### config.mk
export PLATFORM = asap7
export DESIGN_NAME = mult_share_arbiter
export DESIGN_NICKNAME = d
export VERILOG_FILES = /design/src/rtl/mult_share_pkg.sv /design/src/rtl/param_multiplier.sv /design/src/rtl/rr_arbiter.sv /design/src/rtl/mult_share_arbiter.sv
export SDC_FILE = /design/constraint.sdc
export NUM_CORES = 1
export LEC_CHECK = 0
export ABC_CLOCK_PERIOD_IN_PS = 990
export BUFFER_PORTS_ARGS = -buffer_cell BUFx4_ASAP7_75t_R
export CAP_MARGIN = 10
export CORE_ASPECT_RATIO = 0.8
export CORE_MARGIN = 1
export CORE_UTILIZATION = 52
export CORNER = WC
export DETAILED_ROUTE_END_ITERATION = 6
export PLACE_DENSITY_LB_ADDON = 0.15
export SETUP_SLACK_MARGIN = 5.0
export SYNTH_ARGS = -nofsm -noshare
export SYNTH_HDL_FRONTEND = slang
export SYNTH_SLANG_ARGS = --single-unit
### constraint.sdc
# times in ps, capacitances in fF
create_clock -name clk -period 990 [get_ports clk]
set_clock_uncertainty 10 [all_clocks]
set_input_delay 99 -clock clk [delete_from_list [all_inputs] [get_ports clk]]
set_output_delay 99 -clock clk [all_outputs]
set_load 1 [all_outputs]
### src/rtl/mult_share_pkg.sv
// Shared types and default constants for the multiplier-sharing arbiter.
// Imported by the arbiter top level.
package mult_share_pkg;

   typedef enum logic [1:0] {
      IDLE = 2'd0,
      MUL  = 2'd1,
      RESP = 2'd2
   } mult_share_state_t;

   localparam int MS_WIDTH   = 8;
   localparam int MS_NUM_REQ = 4;

endpackage

### src/rtl/param_multiplier.sv
// Unsigned combinational multiplier producing the full double-width product.
module param_multiplier #(
   parameter int WIDTH = 8
) (
   input  logic [WIDTH-1:0]   a,
   input  logic [WIDTH-1:0]   b,
   output logic [2*WIDTH-1:0] product
);

   // Zero-extend both operands so the product is never truncated
   assign product = {{WIDTH{1'b0}}, a} * {{WIDTH{1'b0}}, b};

endmodule

### src/rtl/rr_arbiter.sv
// Combinational round-robin picker: first set request at or after ptr,
// wrapping from N-1 back to 0.
module rr_arbiter #(
   parameter int N  = 4,
   parameter int IW = $clog2(N)
) (
   input  logic [N-1:0]  req,
   input  logic [IW-1:0] ptr,
   output logic [N-1:0]  grant,
   output logic [IW-1:0] grant_idx,
   output logic          any
);

   logic [IW:0]   sum_s;
   logic [IW-1:0] idx_s;

   // Scan requesters in priority order starting from ptr
   always_comb begin
      grant     = '0;
      grant_idx = '0;
      any       = 1'b0;
      sum_s     = '0;
      idx_s     = '0;
      for (int i = 0; i < N; i++) begin
         sum_s = {1'b0, ptr} + (IW+1)'(i);
         if (sum_s >= (IW+1)'(N)) begin
            sum_s = sum_s - (IW+1)'(N);
         end else begin
            sum_s = sum_s;
         end
         idx_s = sum_s[IW-1:0];
         if (!any && req[idx_s]) begin
            any          = 1'b1;
            grant[idx_s] = 1'b1;
            grant_idx    = idx_s;
         end else begin
            any = any;
         end
      end
   end

endmodule

### src/rtl/mult_share_arbiter.sv
// Shares one param_multiplier among NUM_REQ requesters with round-robin
// grants and a single backpressured response channel.
module mult_share_arbiter
   import mult_share_pkg::*;
#(
   parameter int WIDTH   = MS_WIDTH,
   parameter int NUM_REQ = MS_NUM_REQ,
   parameter int IDW     = $clog2(NUM_REQ)
) (
   input  logic                     clk,
   input  logic                     rst,
   input  logic [NUM_REQ-1:0]       req_valid,
   output logic [NUM_REQ-1:0]       req_ready,
   input  logic [NUM_REQ*WIDTH-1:0] req_a,
   input  logic [NUM_REQ*WIDTH-1:0] req_b,
   output logic                     rsp_valid,
   input  logic                     rsp_ready,
   output logic [2*WIDTH-1:0]       rsp_product,
   output logic [IDW-1:0]           rsp_id
);

   mult_share_state_t state_r, state_nxt_s;

   logic [IDW-1:0]     ptr_r;
   logic [WIDTH-1:0]   op_a_r;
   logic [WIDTH-1:0]   op_b_r;
   logic [IDW-1:0]     op_id_r;
   logic [NUM_REQ-1:0] grant_s;
   logic [IDW-1:0]     grant_idx_s;
   logic               any_s;
   logic               take_s;
   logic [IDW-1:0]     ptr_nxt_s;
   logic [2*WIDTH-1:0] mul_p_s;
   logic [WIDTH-1:0]   a_arr_s [NUM_REQ];
   logic [WIDTH-1:0]   b_arr_s [NUM_REQ];

   for (genvar gi = 0; gi < NUM_REQ; gi++) begin : g_unpack
      assign a_arr_s[gi] = req_a[gi*WIDTH +: WIDTH];
      assign b_arr_s[gi] = req_b[gi*WIDTH +: WIDTH];
   end

   rr_arbiter #(
      .N  (NUM_REQ),
      .IW (IDW)
   ) u_rr (
      .req       (req_valid),
      .ptr       (ptr_r),
      .grant     (grant_s),
      .grant_idx (grant_idx_s),
      .any       (any_s)
   );

   param_multiplier #(
      .WIDTH (WIDTH)
   ) u_mul (
      .a       (op_a_r),
      .b       (op_b_r),
      .product (mul_p_s)
   );

   assign ptr_nxt_s = (grant_idx_s == IDW'(NUM_REQ-1)) ? '0 : grant_idx_s + IDW'(1);

   // Next-state and grant decode; ready is suppressed while rst is high
   always_comb begin
      state_nxt_s = state_r;
      req_ready   = '0;
      take_s      = 1'b0;
      case (state_r)
         IDLE: begin
            if (any_s && !rst) begin
               req_ready   = grant_s;
               take_s      = 1'b1;
               state_nxt_s = MUL;
            end else begin
               state_nxt_s = IDLE;
            end
         end
         MUL: begin
            state_nxt_s = RESP;
         end
         RESP: begin
            if (rsp_ready) begin
               state_nxt_s = IDLE;
            end else begin
               state_nxt_s = RESP;
            end
         end
         default: begin
            state_nxt_s = IDLE;
         end
      endcase
   end

   // State, pointer, operand and response registers
   always_ff @(posedge clk) begin
      if (rst) begin
         state_r     <= IDLE;
         ptr_r       <= '0;
         op_a_r      <= '0;
         op_b_r      <= '0;
         op_id_r     <= '0;
         rsp_valid   <= 1'b0;
         rsp_product <= '0;
         rsp_id      <= '0;
      end else begin
         state_r   <= state_nxt_s;
         rsp_valid <= (state_nxt_s == RESP);
         if (take_s) begin
            op_a_r  <= a_arr_s[grant_idx_s];
            op_b_r  <= b_arr_s[grant_idx_s];
            op_id_r <= grant_idx_s;
            ptr_r   <= ptr_nxt_s;
         end
         if (state_r == MUL) begin
            rsp_product <= mul_p_s;
            rsp_id      <= op_id_r;
         end
      end
   end

endmodule

==> impl_metrics.env, run 1 <==
export IMPL_status="finished, final reports clean"
export IMPL_drive_above_1_share=0.4430
export IMPL_clockBufferDepth=2
export IMPL_drt_first_pass_iters=3
export IMPL_timing_rr_start="op_b_r[4]$_SDFFE_PP0P_"
export IMPL_cp_slowest_stage_delay_ps=111
export IMPL_slew_viol_final=0
export IMPL_route_m3_wl_um=625
export IMPL_synthArstFlopShare=0
export IMPL_ir_drop_mv=0.7413
export IMPL_place_area_um2=76.24
export IMPL_drc=0
export IMPL_p_leak_nw=1064
export IMPL_ys_warn_count=1
export IMPL_area_delta_synth_final_pct=20.35
export IMPL_finalCritPeriodShare=0.9808
export IMPL_seqPwrFrac=0.302
export IMPL_critPathMostFrequentCell="FAx1"
export IMPL_p_switching_mw=0.05079
export IMPL_avgRoutedWirePerCell_um=1.818
export IMPL_grt_overflow=0
export IMPL_nets=780
export IMPL_route_m4_wl_um=127
export IMPL_synth_area_top_cells="DFFHQNx1, FAx1, NOR2x1, OA21x2, AOI211x1"
export IMPL_nFillCells=688
export IMPL_die_w_um=14.58
export IMPL_wl_m2_um=534
export IMPL_synth_seq_cells=40
export IMPL_synth_top_cell_area_share=0.1773
export IMPL_path_max_fanout=5
export IMPL_ys_types=30
export IMPL_hp_start="rst"
export IMPL_die_height_um=12.06
export IMPL_totalPowerFinal_mw=0.1558
export IMPL_cts_tree="done"
export IMPL_grt_usage=0.09524
export IMPL_worstPathCellList="BUFx2 -> NOR2x1 -> FAx1 -> INVx1 -> FAx1 -> XOR2x2 -> FAx1 -> INVx1 -> FAx1 -> MAJx2 -> OA21x2 -> OR4x1 -> AND4x1 -> OR4x1 -> AND5x1 -> OR3x1"
export IMPL_p_comb_frac=0.455
export IMPL_hold_class="input port to flip-flop"
export IMPL_cts_root_buf="BUFx4"
export IMPL_clkSinkCount=40
export IMPL_io_pins=94
export IMPL_drt_iter0_markers=133
export IMPL_powerDensity_nw_per_um2=1968
export IMPL_cpLargestDelayFamily="adder cells"
export IMPL_insertedDiodeCount=0
export IMPL_p_sw_frac=0.3260
export IMPL_grt_pass1_wl_um=2244
export IMPL_crit_required_ps=1064
export IMPL_multi_input_area_um2=46.34
export IMPL_cts_buffers_inserted=5
export IMPL_grt_max_degree=29
export IMPL_drtAntennaViolNets=0
export IMPL_ys_flop_type="DFFHQNx1"
export IMPL_setup_violations_final=0
export IMPL_dieArea_um2=175.8
export IMPL_gp_congestion=0.5606
export IMPL_intPower_mw=0.1040
export IMPL_relSlewSlack=0.2288
export IMPL_hold_violations=0
export IMPL_crit_slowest_cell="FAx1"
export IMPL_path_buf_inv=3
export IMPL_path_class="flip-flop to flip-flop"
export IMPL_vias=5045
export IMPL_seq_area_frac_synth=0.1773
export IMPL_synth_top_cells_by_count="INVx1, NOR2x1, BUFx2"
export IMPL_clock_latency_ps=83
export IMPL_h_tree_depth=2
export IMPL_netlist_top_cell_by_area="DFFHQNx1"
export IMPL_max_cap_violations=0
export IMPL_synth_fp_nets=679
export IMPL_startpoint_type="flip-flop"
export IMPL_fmax_mhz=1030
export IMPL_syn_area_per_cell_um2=0.1148
export IMPL_regArea_um2=11.66
export IMPL_topRoutingLayerUsed="M5"
export IMPL_fin_area_um2=79.17
export IMPL_grt_setup_unrepaired="yes"
export IMPL_p_clk_frac=0.244
export IMPL_critical_path_endpoint_type="flip-flop"
export IMPL_synth_cells=573
export IMPL_wl_um=1358
export IMPL_core_area_um2=121.8
export IMPL_syn_cell_area_um2=65.79
export IMPL_clkTransAtPathRegs_ps=40
export IMPL_initial_core_util=0.5402
export IMPL_worstMarginPinSlew_ps=246.8
export IMPL_post_synth_top_count_cell="INVx1"
export IMPL_grt_pass1_vias=4920
export IMPL_viasPerCell=6.754
export IMPL_rows=36
export IMPL_fin_crit_ps=971.0
export IMPL_arrival_ps=1045
export IMPL_crit_path_start="op_b_r[4]$_SDFFE_PP0P_"
export IMPL_port_buffers=93
export IMPL_dp_hpwl_um=1136
-- worst paths after layout --
path,endpoint,slack [ps],depth (start not counted)
min reg2reg,rsp_product[13]$_SDFFE_PP0P_,98,2
max reg2reg,rsp_product[14]$_SDFFE_PP0P_,19,16
max,rsp_product[14]$_SDFFE_PP0P_,19,16
min,rsp_valid$_SDFF_PP0_,47,2
-- cell families (layout without fill, tap and decap cells) --
family	Yosys count	in the layout	synth area share
AOI/OAI and AO/OA	135	135	0.2442
DFF	40	40	0.1773
buffers and inverters	140	242	0.1192
and+or+nand+nor	175	175	0.2363
xor gates and xnor gates	39	39	0.09641
adders and majority gates	44	44	0.1266
-- cell usage in the layout, fill, tap and decap left out --
cell	Yosys	layout
XNOR2x2	22	22
OA211x2	19	19
AND3x1	39	39
AO221x1	3	3
OA21x2	47	47
INVx1	84	84
NOR2x1	67	66
NAND2x1	12	12
AND2x2	11	11
AOI211x1	22	22
OAI21x1	4	4
BUFx6f	0	2
BUFx24	0	2
NOR2x2	1	2
AOI22x1	2	2
AOI21x1	2	2
AO21x1	23	23
BUFx3	6	7
BUFx4	0	98
BUFx2	50	48
MAJx2	9	9
DFFHQNx1	40	40
OAI22x1	1	1
OR2x2	19	19
BUFx4f	0	1
AND5x1	1	1
OR4x1	8	8
OR3x1	15	15
XOR2x2	11	11
XNOR2x1	6	6
FAx1	35	35
AO22x1	11	11
OA222x2	1	1
AND4x1	2	2
-- power groups by stage --
stage / clock network (mW) / registers [mW] / logic (mW)
floorplan: 0 / 0.0469 / 0.0565
finish: 0.0380 / 0.0470 / 0.0708
detailed placement: 0 / 0.0486 / 0.0693
CTS: 0.0384 / 0.0470 / 0.0700
global route: 0.0393 / 0.0473 / 0.0746
global placement: 0 / 0.0485 / 0.0687
-- worst register-to-register path, stage delays in order (launching register included) --
cell and delay, ps:
DFFHQNx1 94, BUFx2 54, NOR2x1 34, FAx1 41, INVx1 27, FAx1 96, XOR2x2 65, FAx1 111
INVx1 39, FAx1 46, MAJx2 58, OA21x2 40, OR4x1 72, AND4x1 35, OR4x1 62, AND5x1 42
OR3x1 44
-- cell type report --
type / instances / share of cell area
clock buffer: 8 / 0.01897
multi-input combinational: 393 / 0.5853
timing repair buffer: 150 / 0.1755
tap: 72 / 0.02652
inverter: 84 / 0.04641
sequential: 40 / 0.1473
-- sequential cells by signal (all words and copies together) (netlist names) --
name,cells
rsp_product,16
op_id_r,2
ptr_r,2
rsp_id,2
op_a_r,8
state_r,1
op_b_r,8
rsp_valid,1
-- per-layer routing --
layer	track usage	up-vias
M1	-	1986
M2	0.2268	2747
M3	0.1802	251
M4	0.03039	61
M5	0.02864	0
M6	0	0
M7	0	-
-- what timing repair did --
item,CTS,global route
setup endpoints to repair,1,2
setup buffers,3,14
pin swaps,3,18
gates cloned,0,0
endpoints found under the hold margin,0,0
hold buffers,0,0
gates resized for setup,0,3
-- metrics by stage --
stage	cells	util	hold slack [ps]	setup WS [ps]	setup TNS, ps
after floorplan	573	-	84.68	9.764	0
after global placement	722	0.6261	92.09	15.69	0
after detailed placement	722	0.6261	95.68	-6.231	-6.231
after CTS	733	0.6403	45.89	5.657	0
after global routing	747	0.6501	46.75	-16.52	-16.52
final	747	0.6501	47.10	18.96	0
No activity file was read; power rests on OpenSTA's default activity.
==> inputs of run 2 (changes only) <==
--- a/config.mk
+++ b/config.mk
@@ -6,14 +6,13 @@
 export NUM_CORES = 1
 export LEC_CHECK = 0
 export ABC_CLOCK_PERIOD_IN_PS = 990
-export BUFFER_PORTS_ARGS = -buffer_cell BUFx4_ASAP7_75t_R
-export CAP_MARGIN = 10
+export BUFFER_PORTS_ARGS = -buffer_cell BUFx2_ASAP7_75t_R
 export CORE_ASPECT_RATIO = 0.8
 export CORE_MARGIN = 1
 export CORE_UTILIZATION = 52
 export CORNER = WC
 export DETAILED_ROUTE_END_ITERATION = 6
-export PLACE_DENSITY_LB_ADDON = 0.15
+export PLACE_DENSITY = 0.91
 export SETUP_SLACK_MARGIN = 5.0
 export SYNTH_ARGS = -nofsm -noshare
 export SYNTH_HDL_FRONTEND = slang
==> run 2 against run 1 <==
- design area shrank 3.7%
- non-clock buffer count grew 5
- first-iteration DRC count shrank 16%
- sequential power is essentially flat
- highest routed layer unchanged
==> impl_metrics.env, run 2 (synthesis results as in run 1) <==
export IMPL_vias=5201
export IMPL_cts_tree="done"
export IMPL_nets=785
export IMPL_cts_root_buf="BUFx4"
export IMPL_cts_buffers_inserted=5
export IMPL_drtAntennaViolNets=0
export IMPL_path_class="flip-flop to flip-flop"
export IMPL_avgRoutedWirePerCell_um=1.874
export IMPL_ir_drop_mv=0.6527
export IMPL_max_cap_violations=0
export IMPL_whs_ps=42.51
export IMPL_grt_usage=0.09392
export IMPL_hold_class="input port to flip-flop"
export IMPL_port_buffers=93
export IMPL_final_cell_mix="BUFx2, INVx1, NOR2x1"
export IMPL_p_leak_nw=971.3
export IMPL_dieArea_um2=175.8
export IMPL_drc=0
export IMPL_p_comb_frac=0.497
export IMPL_finalCritPeriodShare=0.9740
export IMPL_hold_buffers=0
export IMPL_die_w_um=14.58
export IMPL_arrival_ps=1033
export IMPL_largest_reg_flops=16
export IMPL_layout_cells_non_filler=751
export IMPL_dp_cells=711
export IMPL_hold_violations=0
export IMPL_path_max_fanout=4
export IMPL_area_delta_synth_final_pct=15.85
export IMPL_core_area_um2=121.8
export IMPL_dp_slack_ps=-16.47
export IMPL_status="finished, final reports clean"
export IMPL_gp_congestion=0.5839
export IMPL_drt_first_pass_iters=4
export IMPL_clock_latency_ps=81
export IMPL_h_tree_depth=2
export IMPL_grt_max_degree=29
export IMPL_fmax_mhz=1037
export IMPL_drt_iter0_markers=112
export IMPL_p_sw_frac=0.3571
export IMPL_mostFrequentLayoutCell="BUFx2"
export IMPL_drive_above_1_share=0.4462
export IMPL_initial_core_util=0.5402
export IMPL_io_pins=94
export IMPL_fin_ws_ps=25.75
export IMPL_powerDensity_nw_per_um2=1830
export IMPL_clkSinkCount=40
export IMPL_p_switching_mw=0.04981
export IMPL_worstMarginPinSlew_ps=261.1
export IMPL_fin_crit_ps=964.2
export IMPL_insertedDiodeCount=0
export IMPL_reg_top3="rsp_product (16), op_a_r (8), op_b_r (8)"
export IMPL_critical_path_endpoint_type="flip-flop"
export IMPL_clkTransAtPathRegs_ps=35
export IMPL_grt_overflow=0
export IMPL_clockBufferDepth=2
export IMPL_rows=36
export IMPL_dp_hpwl_um=1128
export IMPL_crit_required_ps=1059
export IMPL_die_height_um=12.06
export IMPL_seqPwrFrac=0.338
export IMPL_viasPerCell=6.925
export IMPL_p_clk_frac=0.166
export IMPL_relSlewSlack=0.1841
export IMPL_largest_register="rsp_product"
export IMPL_slew_viol_final=0
export IMPL_intPower_mw=0.08869
export IMPL_wl_um=1407
export IMPL_grt_pass1_vias=4892
export IMPL_setup_violations_final=0
export IMPL_grt_pass1_wl_um=2235
export IMPL_startpoint_type="flip-flop"
==> run 2: worst paths after layout <==
path	from	to	slack [ps]	depth (start not counted)
hold reg to reg	rsp_product[13]$_SDFFE_PP0P_	rsp_product[13]$_SDFFE_PP0P_	90	2
hold / removal	rsp_ready	rsp_valid$_SDFF_PP0_	43	3
setup / recovery	op_b_r[4]$_SDFFE_PP0P_	rsp_product[14]$_SDFFE_PP0P_	26	16
setup reg to reg	op_b_r[4]$_SDFFE_PP0P_	rsp_product[14]$_SDFFE_PP0P_	26	16
==> run 2: final cells by class <==
cell class	instances	area [µm²]
clock buffers	7	0.7873
fillers	535	45.56
inverters	84	3.674
multi-input cells	393	46.34
flip-flops and latches	40	11.66
well taps	72	2.100
repair buffers	155	11.65
==> run 2: layer usage <==
metal	routed length, µm	track usage
M4	203	0.04083
M7	0	0
M5	24	0.01164
M6	0	0
M2	474	0.2152
M3	705	0.1890
==> run 2: power groups by stage <==
| stage | Sequential, mW | Clock [mW] | Combinational (mW) |
|---|---|---|---|
| after floorplan | 0.0469 | 0 | 0.0565 |
| after global placement | 0.0486 | 0 | 0.0633 |
| after detailed placement | 0.0487 | 0 | 0.0646 |
| after CTS | 0.0472 | 0.0231 | 0.0661 |
| after global routing | 0.0473 | 0.0243 | 0.0725 |
| final | 0.0471 | 0.0231 | 0.0693 |
==> run 2: metrics by stage <==
stage	instance area (µm²)	total power, mW	setup TNS [ps]	util
CTS	74.14	0.1364	0	0.6088
global route	76.21	0.1441	-3.312	0.6258
detailed placement	72.81	0.1133	-16.47	0.5979
floorplan	65.81	0.1034	0	-
global placement	72.81	0.1118	0	0.5979
finish	76.21	0.1395	0	0.6258
==> run 2: repair_timing <==
action | CTS | global route
setup buffers | 7 | 26
setup endpoints to repair | 1 | 3
resized for setup | 0 | 4
pin swaps | 4 | 18
==> run 2: critical path: stages, from the launching register on <==
cell,delay [ps]
DFFHQNx1,95
BUFx3,47
NOR2x1,24
FAx1,73
INVx1,31
FAx1,73
INVx1,36
FAx1,64
INVx1,27
FAx1,104
OA211x2,78
AO21x1,40
OR4x1,75
AND4x1,33
OR4x1,65
AND5x1,43
OR3x1,44
==> inputs of run 3 (changes only) <==
--- a/config.mk
+++ b/config.mk
@@ -7,13 +7,15 @@
 export LEC_CHECK = 0
 export ABC_CLOCK_PERIOD_IN_PS = 990
 export BUFFER_PORTS_ARGS = -buffer_cell BUFx2_ASAP7_75t_R
+export CELL_PAD_IN_SITES_DETAIL_PLACEMENT = 0
+export CELL_PAD_IN_SITES_GLOBAL_PLACEMENT = 1
 export CORE_ASPECT_RATIO = 0.8
 export CORE_MARGIN = 1
-export CORE_UTILIZATION = 52
+export CORE_UTILIZATION = 40
 export CORNER = WC
+export CTS_BUF_LIST = BUFx8_ASAP7_75t_R BUFx16f_ASAP7_75t_R
 export DETAILED_ROUTE_END_ITERATION = 6
-export PLACE_DENSITY = 0.91
-export SETUP_SLACK_MARGIN = 5.0
+export PLACE_DENSITY = 0.92
 export SYNTH_ARGS = -nofsm -noshare
 export SYNTH_HDL_FRONTEND = slang
 export SYNTH_SLANG_ARGS = --single-unit
==> run 3 against run 2 <==
- total power grew 1.4%
- global-route usage shrank 2.0 points
- die area grew 25%
- worst setup slack lost 6.6 ps
- sequential share of layout area is essentially flat
- critical path depth grew 1
- combinational power shrank 1%
- clock-buffer cell count shrank 2
- via count shrank 2.9%
- final cell count grew 0.27%
- non-clock buffer count shrank 8
- fmax shrank 0.68%
- largest power group unchanged
==> impl_metrics.env, run 3 (synthesis results as in run 1) <==
export IMPL_status="finished, final reports clean"
export IMPL_p_leak_nw=967.0
export IMPL_timing_rr_start="op_b_r[5]$_SDFFE_PP0P_"
export IMPL_min_path_cells=3
export IMPL_whs_ps=58.43
export IMPL_grt_pass1_wl_um=2186
export IMPL_relSlewSlack=0.1912
export IMPL_clockBufferDepth=2
export IMPL_gp_congestion=0.5979
export IMPL_hold_buffers=0
export IMPL_slew_viol_final=0
export IMPL_totalPowerFinal_mw=0.1414
export IMPL_avgRoutedWirePerCell_um=1.777
export IMPL_drive_above_1_share=0.4425
export IMPL_final_cell_mix="BUFx2, INVx1, NOR2x1"
export IMPL_cts_tree="done"
export IMPL_startpoint_type="flip-flop"
export IMPL_grt_max_degree=29
export IMPL_grt_pass1_vias=4719
export IMPL_die_w_um=16.34
export IMPL_clock_latency_ps=68
export IMPL_die_height_um=13.47
export IMPL_fin_crit_ps=970.9
export IMPL_worstMarginPinSlew_ps=258.8
export IMPL_hold_class="input port to flip-flop"
export IMPL_viasPerCell=6.707
export IMPL_drt_first_pass_iters=4
export IMPL_arrival_ps=1024
export IMPL_dp_hpwl_um=1113
export IMPL_fmax_mhz=1030
export IMPL_drt_iter0_markers=147
export IMPL_ir_drop_mv=0.8292
export IMPL_wl_um=1338
export IMPL_path_max_fanout=4
export IMPL_place_area_um2=72.94
export IMPL_vias=5050
export IMPL_rows=42
export IMPL_grt_overflow=0
export IMPL_insertedDiodeCount=0
export IMPL_clkTransAtPathRegs_ps=22
export IMPL_critical_path_endpoint_type="flip-flop"
export IMPL_drc=0
export IMPL_h_tree_depth=2
export IMPL_finalCritPeriodShare=0.9807
export IMPL_cts_root_buf="BUFx8"
export IMPL_hp_start="rsp_ready"
export IMPL_io_pins=94
export IMPL_largest_reg_flops=16
export IMPL_drtAntennaViolNets=0
export IMPL_r2r_cells=17
export IMPL_area_delta_synth_final_pct=15.91
export IMPL_port_buffers=93
export IMPL_core_area_um2=162.3
export IMPL_crit_required_ps=1043
export IMPL_reg_top3="rsp_product (16), op_a_r (8), op_b_r (8)"
export IMPL_hold_violations=0
export IMPL_setup_violations_final=0
export IMPL_fin_area_um2=76.25
export IMPL_grt_usage=0.07405
export IMPL_max_cap_violations=0
export IMPL_initial_core_util=0.4054
export IMPL_crit_path_start="op_b_r[5]$_SDFFE_PP0P_"
export IMPL_mostFrequentLayoutCell="BUFx2"
export IMPL_setup_tns_ps=0
export IMPL_powerDensity_nw_per_um2=1854
export IMPL_largest_register="rsp_product"
export IMPL_cts_buffers_inserted=5
export IMPL_clkSinkCount=40
export IMPL_path_class="flip-flop to flip-flop"
export IMPL_dieArea_um2=220.1
export IMPL_nets=777
run 3: cell types whose count changed in the layout (fill, tap and decap cells not counted), moves of 2 or more:
| cell | previous run | this run |
|---|---|---|
| BUFx2 | 140 | 131 |
| DFFHQNx1 | 40 | 37 |
| BUFx8 | 0 | 5 |
| DFFHQNx2 | 0 | 3 |
| BUFx4 | 5 | 0 |
| BUFx3 | 14 | 11 |
| BUFx6f | 2 | 4 |
run 3: path summary, 6_finish.rpt:
path,slack [ps],end
worst max-delay path,19,rsp_product[14]$_SDFFE_PP0P_
worst min-delay path,58,rsp_valid$_SDFF_PP0_
worst max register to register,19,rsp_product[14]$_SDFFE_PP0P_
worst min register to register,89,rsp_product[13]$_SDFFE_PP0P_
run 3: per-layer routing:
metal	vias to the layer above	track usage	wire, µm
M7	-	0	0
M6	0	0	0
M5	0	0.01245	31
M4	39	0.03406	154
M3	280	0.1343	602
M2	2753	0.1811	550
M1	1978	-	-
run 3: where the power goes:
group          switching (mW)  internal [mW]
logic                  0.0336         0.0339
registers             0.00379         0.0440
clock network          0.0116         0.0135
run 3: cell type report:
class | instances | area (µm²)
tap | 84 | 2.449
sequential | 40 | 11.71
multi-input combinational | 393 | 46.34
clock buffer | 5 | 0.8748
fill | 785 | 86.02
timing repair buffer | 147 | 11.21
inverter | 84 | 3.674
run 3: critical path: stages, from the launching register on:
cell and delay (ps):
DFFHQNx1 93, BUFx6f 39, NOR2x1 22, FAx1 76, INVx1 36, FAx1 68, INVx1 29, FAx1 79
INVx1 30, FAx1 99, BUFx3 38, OA211x2 47, AO21x1 38, OR4x1 75, AND4x1 32, OR4x1 66
AND5x1 44, OR3x1 43
run 3: stage by stage:
stage	cells	utilization	setup slack [ps]
final	753	0.4699	19.13
after global routing	753	0.4699	-21.31
after CTS	730	0.4573	6.475
after detailed placement	721	0.4495	-8.165
after global placement	721	0.4495	15.68
after floorplan	573	-	2.669
run 3: what timing repair did:
item / in CTS / in global routing
gates resized for setup: 1 / 5
pin swaps: 0 / 14
setup buffers: 4 / 23
setup endpoints to repair: 1 / 1
